[config.mk]
export PLATFORM = ihp-sg13g2
export DESIGN_NAME = spawn_scheduler
export DESIGN_NICKNAME = d
export VERILOG_FILES = /design/src/rtl/spawn_scheduler.sv
export SDC_FILE = /design/constraint.sdc
export NUM_CORES = 1
export LEC_CHECK = 0
export ABC_CLOCK_PERIOD_IN_PS = 4090
export BUFFER_PORTS_ARGS = -buffer_cell sg13g2_buf_1
export CORE_MARGIN = 20
export CORE_UTILIZATION = 52
export DETAILED_ROUTE_END_ITERATION = 6
export GPL_ROUTABILITY_DRIVEN = 1
export PLACE_DENSITY = 0.86
export SETUP_SLACK_MARGIN = 0.05
export SYNTH_ARGS = -nofsm -noshare
export SYNTH_HDL_FRONTEND = slang
export SYNTH_SLANG_ARGS = --single-unit
[constraint.sdc]
create_clock -name Clk -period 4.09 [get_ports Clk]
set_clock_uncertainty 0.1 [all_clocks]
set_input_delay 0.409 -clock Clk [delete_from_list [all_inputs] [get_ports Clk]]
set_output_delay 0.409 -clock Clk [all_outputs]
set_load 0.02 [all_outputs]
[src/rtl/spawn_scheduler.sv]
// spawn_scheduler: LFSR-driven countdown arming and platform-spawn request generator.
// Optional SPAWN_DIFFICULTY_EN narrows the random gap as spawn_count grows.
module spawn_scheduler #(
  parameter logic [15:0] LFSR_SEED = 16'hACE1,
  parameter logic [7:0]  MIN_GAP   = 8'd16,
  parameter logic [9:0]  X_MAX     = 10'd600
) (
  input  logic        Clk,
  input  logic        Reset,
  input  logic        enable,
  input  logic        cd_done,
  output logic        cd_load,
  output logic        cd_enable,
  output logic [7:0]  cd_seed,
  output logic        spawn_valid,
  input  logic        spawn_ready,
  output logic [9:0]  spawn_x,
  output logic [1:0]  spawn_type,
  output logic [15:0] spawn_count
);
  typedef enum logic [2:0] {IDLE, LOAD, ARM, WAIT, EMIT} state_t;
  localparam logic [15:0] SEED0 = (LFSR_SEED == 16'h0) ? 16'h0001 : LFSR_SEED;
  state_t state, state_nx;
  logic [15:0] lfsr, count_nx;
  logic [5:0] off;
  logic [8:0] gap;
  logic [9:0] raw, x_nx;
  logic hs;
  assign hs = spawn_valid & spawn_ready;
  assign count_nx = spawn_count + 16'(hs);
`ifdef SPAWN_DIFFICULTY_EN
  logic [1:0] lvl;
  assign lvl = (|count_nx[15:6]) ? 2'd3 : count_nx[5:4];
  assign off = lfsr[5:0] >> lvl;
`else
  assign off = lfsr[5:0];
`endif
  assign gap = {1'b0, MIN_GAP} + {3'b0, off};
  assign raw = lfsr[15:6];
  assign x_nx = (raw >= X_MAX) ? raw - X_MAX : raw;
  assign cd_load = state == LOAD;
  assign cd_enable = state == WAIT;
  assign spawn_valid = state == EMIT;
  always_comb begin
    state_nx = state;
    case (state)
      IDLE: state_nx = enable ? LOAD : IDLE;
      LOAD: state_nx = ARM;
      ARM:  state_nx = WAIT;
      WAIT: state_nx = !enable ? IDLE : cd_done ? EMIT : WAIT;
      EMIT: state_nx = !hs ? EMIT : enable ? LOAD : IDLE;
      default: state_nx = IDLE;
    endcase
  end
  always_ff @(posedge Clk or posedge Reset) begin
    if (Reset) begin
      state <= IDLE;
      lfsr <= SEED0;
      cd_seed <= '0;
      spawn_x <= '0;
      spawn_type <= '0;
      spawn_count <= '0;
    end else begin
      state <= state_nx;
      lfsr <= {1'b0, lfsr[15:1]} ^ (lfsr[0] ? 16'hB400 : 16'h0);
      spawn_count <= count_nx;
      if (state_nx == LOAD) cd_seed <= gap[8] ? 8'hFF : gap[7:0];
      if (state == WAIT && state_nx == EMIT) begin
        spawn_x <= x_nx;
        spawn_type <= lfsr[1:0];
      end
    end
  end
endmodule

==> impl_metrics.csv, run 1 <==
group,metric,value,unit
logic_synthesis,syn_inst,194,
placement,io_buffers,42,
drt,metal3_length,2.910,mm
sta,fmax,0.6814,GHz
drt,wl_per_cell,25.53,um
worst_setup_path,cp-start-kind,"flop",
floorplanning,core,0.007345,mm^2
worst_hold_path,min-delay-start,"lfsr[3]$_DFF_PP0_",
layout,layout.nets,258,
global_route,grt_max_degree,9,
layout,area_growth_syn_to_layout,11.54,%
sta,worst_slack,2623,ps
global_route,grt_first_pass_wirelength,10.20,mm
worst_setup_path,crit_required,3580,ps
sta,drv_fanout,0,
logic_synthesis,synthDistinctLibCells,28,
sta,drv_slew,0,
logic_synthesis,synthTopCellsByCount,"dfrbpq_1 (54), nand2_1 (22), o21ai_1 (19)",
cts,htree_num_levels,3,
global_route,grt_pass1_vias,1559,
logic_synthesis,syn_area,0.004072,mm^2
logic_synthesis,netlist.area_leader.share,0.6497,
floorplanning,dieHeight,128.5,um
drt,postRouteAntennaNets,0,
layout,layout.cells.non_filler,253,
worst_setup_path,cp_max_fo,7,
worst_setup_path,critical_path.cell_chain,"nor2_1, and2_1, buf_1",
worst_setup_path,r2r_slack,2740,ps
drt,wl_metal4,122,um
cts,cts_setup_buffers,0,
logic_synthesis,synth_top_area_cell,"dfrbpq_1",
layout,n_fill_cell,363,
cts,cts_tree,"done",
floorplanning,die_area,0.01651,mm^2
drt,top_layer_used,"Metal4",
drt,drc,0,
floorplanning,initial_utilization,0.5543,
placement,place.gp.congestion,0.4930,
floorplanning,die_w,128.5,um
cts,clock_latency,230,ps
sta,rsz0062_at_grt,"false",
logic_synthesis,yosys_warnings,1,
logic_synthesis,synth_area_per_cell,20.99,um^2
worst_setup_path,cp-startpoint,"state[1]$_DFF_PP0_",
logic_synthesis,synth_most_common_cell,"dfrbpq_1",
worst_setup_path,rr_endpoint,"spawn_count[11]$_DFF_PP0_",
logic_synthesis,synth_fp_nets,199,
drt,routed_wl,6.458,mm
drt,first_pass_iters,4,
power,power.density,288.8,mW/mm^2
floorplanning,taps,0,
floorplanning,ios,44,
logic_synthesis,synth-main-ff-cell,"dfrbpq_1",
sta,max_slew_margin,0.8755,
worst_setup_path,cpPeakStageDelay,230,ps
worst_setup_path,crit_slowest_cell,"dfrbpq_1",
cts,cts_buffers,9,
run,maxCapViolations,0,
worst_hold_path,worstHoldPathCells,0,
worst_setup_path,cp_data_arrival_time,960,ps
worst_setup_path,critPathKind,"reg -> out",
drt,drt_iter0_markers,44,
global_route,grt_overflow_total,0,
worst_setup_path,reg2regPathDepth,5,
cts,cts.hold.buffers_added,0,
global_route,grt_usage,0.05686,
sta,fin_setup_tns,0,ps
drt,wl_metal2,3.425,mm
sta,finalHoldViolCount,0,
sta,period_share,0.3588,
logic_synthesis,synth_area_leaders,"dfrbpq_1 (65%), xnor2_1 (5.7%), o21ai_1 (4.2%)",
floorplanning,rows,22,
placement,pre_cts_slack,2429,ps
cts,cts_root_buf,"buf_4",
worst_setup_path,critPathCaptureType,"output port",
cts,clockBufferDepth,2,
layout,antennaDiodeCount,0,
layout,final_core_util,0.6183,
cts,cts.reportedPaths.clkPinSlew,50,ps
worst_hold_path,hold_class,"reg -> reg",
cts,cts.sinks,54,
sta,finalSetupViolCount,0,
cts,cts_resized,0,
power,p_leak,199.5,nW
drt,via_per_inst,5.984,
global_route,grt_antenna_before_repair,0,
worst_setup_path,r2r_start,"spawn_count[0]$_DFF_PP0_",
placement,hpwl,5.008,mm
outcome,status,"complete, no violations",
sta,holdWs,114.3,ps
drt,num_vias,1514,
logic_synthesis,ys_seq_area_frac,0.6497,
sta,tightest_slew,312.1,ps
placement,dp_cells,242,
sta,final.min_clock_period,1467,ps
logic_synthesis,synth_seq_cells,54,
layout,drive_above_1_share,0.04348,
worst_hold_path,hold_path_end,"lfsr[2]$_DFF_PP0_",
power,ir_drop,2.220,mV
==> registers in the layout (all words and copies together) (netlist names) <==
signal       cells
cd_seed          7
lfsr            16
spawn_type       2
spawn_count     16
spawn_x         10
state            3
==> report_power, final <==
group / total (mW) / switching [mW] / internal (mW)
Combinational: 0.234 / 0.151 / 0.0830
Clock: 0.186 / 0.104 / 0.0825
Sequential: 0.892 / 0.0426 / 0.849
Total: 1.31 / 0.297 / 1.01
==> worst max-delay path: cells and delay by family, from the launching register on <==
family / cells / cell delay (ps)
buffers and inverters: 1 / 150
flip-flops: 1 / 230
AND/OR/NAND/NOR: 2 / 350
==> metal layers <==
metal   vias up  GRT usage
Metal5        -          0
Metal4        0          0
Metal3       28    0.08690
Metal2      671     0.1478
Metal1      815          -
==> how the worst max path moves through the flow <==
stage | to | slack (ps) | cells after the start
after floorplan | cd_seed[0]$_DFFE_PP0P_ | 2430 | 1
after global placement | spawn_count[11]$_DFF_PP0_ | 2510 | 6
after detailed placement | spawn_count[11]$_DFF_PP0_ | 2430 | 6
after CTS | spawn_valid | 2610 | 3
after global routing | spawn_valid | 2540 | 3
final | spawn_valid | 2620 | 3
==> cell usage in the layout, fill, tap and decap left out, types with 2 or more instances in the layout <==
cell | Yosys | routed
nor2b_1 | 2 | 2
o21ai_1 | 19 | 19
xnor2_1 | 16 | 16
a21oi_1 | 6 | 6
inv_1 | 14 | 16
mux2_1 | 6 | 6
buf_4 | 0 | 9
nand3_1 | 6 | 6
buf_1 | 3 | 54
a21o_1 | 4 | 4
nand2_1 | 22 | 22
nor2_1 | 2 | 2
and2_1 | 5 | 5
and4_1 | 3 | 3
nand2b_1 | 5 | 5
nand4_1 | 8 | 8
nor3_1 | 3 | 3
xor2_1 | 4 | 4
dfrbpq_1 | 54 | 54
a22oi_1 | 2 | 2
==> metrics by stage <==
step	power (mW)	cell area, um^2
3_5_place_dp	1.142	4400
3_3_place_gp	1.133	4400
2_1_floorplan	1.046	4072
4_1_cts	1.326	4541
6_report	1.312	4541
5_1_grt	1.368	4541
==> final cells by class <==
type                            count  area, um^2  share of cell area
Sequential cell                    54        2645              0.5825
Multi-Input combinational cell    119        1279              0.2817
Timing Repair Buffer               54       391.9             0.08630
Clock buffer                        9       130.6             0.02877
Inverter                           14       76.20             0.01678
Clock inverter                      2       10.89            0.002397
Tie cell                            1       7.258            0.001598
==> cell families (layout without fill, tap and decap cells) <==
group	Yosys count	count (layout)	share of synthesized area
other cells	1	1	0.001783
simple gates	61	61	0.1390
buf+inv	20	79	0.03431
compound gates	32	32	0.07708
xor+xnor	20	20	0.07130
mux	6	6	0.02674
flops	54	54	0.6497
No activity file was read; power rests on OpenSTA's default activity.
==> inputs of run 2 (changes only) <==
Settings changed: ABC_AREA from default to 1, ABC_CLOCK_PERIOD_IN_PS 4090 to 1400.
Clock period 4.09 ns to 1.4 ns, I/O delays scaled along.
==> run 2 against run 1 <==
Net effect: the flow now finishes with violations (setup timing); flip-flop and latch count unchanged; design area up 0.52%; clock-buffer cell count grew 4; critical path type is now reg -> reg; critical endpoint is now spawn_count[13]$_DFF_PP0_.
==> impl_metrics.csv, run 2 <==
group,metric,value,unit
sta,tightest_slew,309.4,ps
layout,top_regs,"lfsr: 16 flops, spawn_count: 16 flops, spawn_x: 10 flops",
outcome,violations,"setup timing",
layout,multiInputGateArea,0.001038,mm^2
global_route,grt_overflow_total,0,
layout,final_core_util,0.6731,
worst_setup_path,crit_required,1410,ps
worst_hold_path,hold_class,"in -> async",
cts,htree_num_levels,3,
sta,worst_slack,-205.1,ps
drt,metal3_length,2.478,mm
floorplanning,die_area,0.01582,mm^2
logic_synthesis,synth_most_common_cell,"dfrbpq_1",
worst_setup_path,cp_max_fo,5,
floorplanning,core,0.006782,mm^2
cts,cts.reportedPaths.clkPinSlew,50,ps
floorplanning,rows,21,
drt,postRouteAntennaNets,0,
sta,drv_slew,0,
sta,fmax,0.6230,GHz
layout,final_cell_mix,"buf_1 (70), dfrbpq_1 (51), nand2_1 (26), inv_1 (22), o21ai_1 (18)",
logic_synthesis,synthTopCellsByCount,"dfrbpq_1 (54), nand2_1 (26), inv_1 (22)",
power,p_int,2.984,mW
layout,drive_above_1_share,0.1111,
cts,cts.sinks,54,
power,swShare,0.2241,
power,power.density,842.5,mW/mm^2
worst_setup_path,cp_data_arrival_time,1610,ps
sta,rsz0062_at_grt,"true",
drt,wl_metal2,3.657,mm
sta,max_slew_margin,0.8766,
worst_setup_path,r2r_slack,-210,ps
logic_synthesis,synth_area_leaders,"dfrbpq_1 (69%), nand2_1 (4.9%), o21ai_1 (4.3%)",
cts,cts_tree,"done",
layout,area_growth_syn_to_layout,19.35,%
sta,final.min_clock_period,1605,ps
worst_setup_path,critPathKind,"reg -> reg",
layout,layout.nets,271,
logic_synthesis,synth-main-ff-cell,"dfrbpq_1",
floorplanning,initial_utilization,0.5639,
global_route,grt_antenna_before_repair,0,
sta,drv_fanout,0,
layout,n_fill_cell,307,
run,maxCapViolations,0,
placement,place.gp.congestion,0.4797,
cts,clockBufferDepth,2,
worst_setup_path,cp-start-kind,"flop",
sta,fin_setup_tns,-1017,ps
cts,cts_buffers,9,
layout,final_common_cell,"buf_1",
logic_synthesis,synthDistinctLibCells,19,
drt,drt_iter0_markers,84,
logic_synthesis,syn_inst,184,
cts,cts_root_buf,"buf_4",
floorplanning,die_w,125.8,um
drt,routed_wl,6.372,mm
sta,finalSetupViolCount,8,
floorplanning,dieHeight,125.8,um
sta,finalHoldViolCount,0,
drt,first_pass_iters,5,
outcome,status,"finished, violations left",
power,ir_drop,9.036,mV
placement,io_buffers,42,
sta,period_share,1.147,
global_route,grt_pass1_vias,1507,
power,comb_power_share,0.181,
logic_synthesis,synth_fp_nets,189,
logic_synthesis,yosys_warnings,1,
power,seq_power_share,0.666,
logic_synthesis,synth_area_per_cell,20.79,um^2
logic_synthesis,synth_seq_cells,54,
logic_synthesis,netlist.area_leader.share,0.6917,
cts,clock_latency,230,ps
drt,via_per_inst,5.574,
worst_setup_path,critPathCaptureType,"flop",
global_route,grt_max_degree,9,
drt,wl_per_cell,23.60,um
floorplanning,taps,0,
global_route,grt_usage,0.05779,
logic_synthesis,syn_area,0.003825,mm^2
drt,drc,0,
layout,seqCellArea,0.002651,mm^2
logic_synthesis,ys_seq_area_frac,0.6917,
placement,hpwl,4.994,mm
drt,num_vias,1505,
worst_setup_path,reg2regPathDepth,9,
power,power.clock.fraction,0.153,
logic_synthesis,synth_top_area_cell,"dfrbpq_1",
global_route,grt_first_pass_wirelength,9.756,mm
floorplanning,ios,44,
power,p_switching,861.8,uW
power,p_leak,168.1,nW
drt,wl_metal4,236,um
layout,antennaDiodeCount,0,
## run 2: area by class of cell
| cell class | instances | share of cell area |
|---|---|---|
| Sequential cell | 54 | 0.5807 |
| Inverter | 22 | 0.02703 |
| Multi-Input combinational cell | 103 | 0.2273 |
| Clock inverter | 2 | 0.002385 |
| Tie cell | 1 | 0.001590 |
| Timing Repair Buffer | 75 | 0.1260 |
| Clock buffer | 13 | 0.03498 |
## run 2: what timing repair did
action | 4_1_cts | 5_1_grt
setup endpoints to repair | 7 | 14
setup buffers | 6 | 4
resized for setup | 2 | 10
hold buffers | 0 | 0
pin swaps | 0 | 2
## run 2: routing by layer
metal / track usage / part of all wire
Metal5: 0 / 0
Metal4: 0.001493 / 0.037
Metal3: 0.07971 / 0.39
Metal2: 0.1606 / 0.57
## run 2: power groups by stage
| stage | logic, mW | clock network (mW) | registers, mW |
|---|---|---|---|
| finish | 0.698 | 0.588 | 2.56 |
| global route | 0.777 | 0.653 | 2.58 |
| CTS | 0.704 | 0.603 | 2.56 |
| detailed placement | 0.693 | 0 | 2.59 |
| global placement | 0.676 | 0 | 2.58 |
| floorplan | 0.254 | 0 | 2.74 |
## run 2: worst paths after layout
kind / from / endpoint
worst min register to register: lfsr[6]$_DFF_PP1_ / lfsr[5]$_DFF_PP1_
worst min-delay path: Reset / spawn_x[2]$_DFFE_PP0P_
worst max register to register: state[1]$_DFF_PP0_ / spawn_count[13]$_DFF_PP0_
max in group asynchronous: Reset / cd_seed[4]$_DFFE_PP0P_
worst max-delay path: state[1]$_DFF_PP0_ / spawn_count[13]$_DFF_PP0_
min in group Clk: cd_done / state[0]$_DFF_PP0_
## run 2: through the flow
stage                     cell area, um^2  instances  setup WS (ps)  power (mW)  hold WS (ps)
after detailed placement             4302        248         -190.0       3.284         99.87
after global routing                 4565        270         -330.6       4.010         23.81
final                                4565        270         -205.1       3.846         51.55
after CTS                            4512        268         -172.5       3.866         39.39
after floorplan                      3830        184         -368.4       2.992         92.76
after global placement               4302        248         -77.52       3.255         94.25
## run 2: logic make-up (layout without fill, tap and decap cells)
| kind of cell | after synthesis | after routing | synth area share |
|---|---|---|---|
| buf+inv | 26 | 112 | 0.03890 |
| xor+xnor | 16 | 16 | 0.06072 |
| simple gates | 57 | 57 | 0.1286 |
| mux | 3 | 3 | 0.01423 |
| compound gates | 27 | 27 | 0.06404 |
| other cells | 1 | 1 | 0.001898 |
| flops | 54 | 54 | 0.6917 |
## run 2: critical path, stage by stage, from the launching register on
cell	delay (ps)
dfrbpq_2	190
nor2_2	70
nand4_1	160
nor3_2	110
nand4_1	150
nor3_2	110
nand4_1	180
nor3_2	180
buf_1	120
xor2_1	90
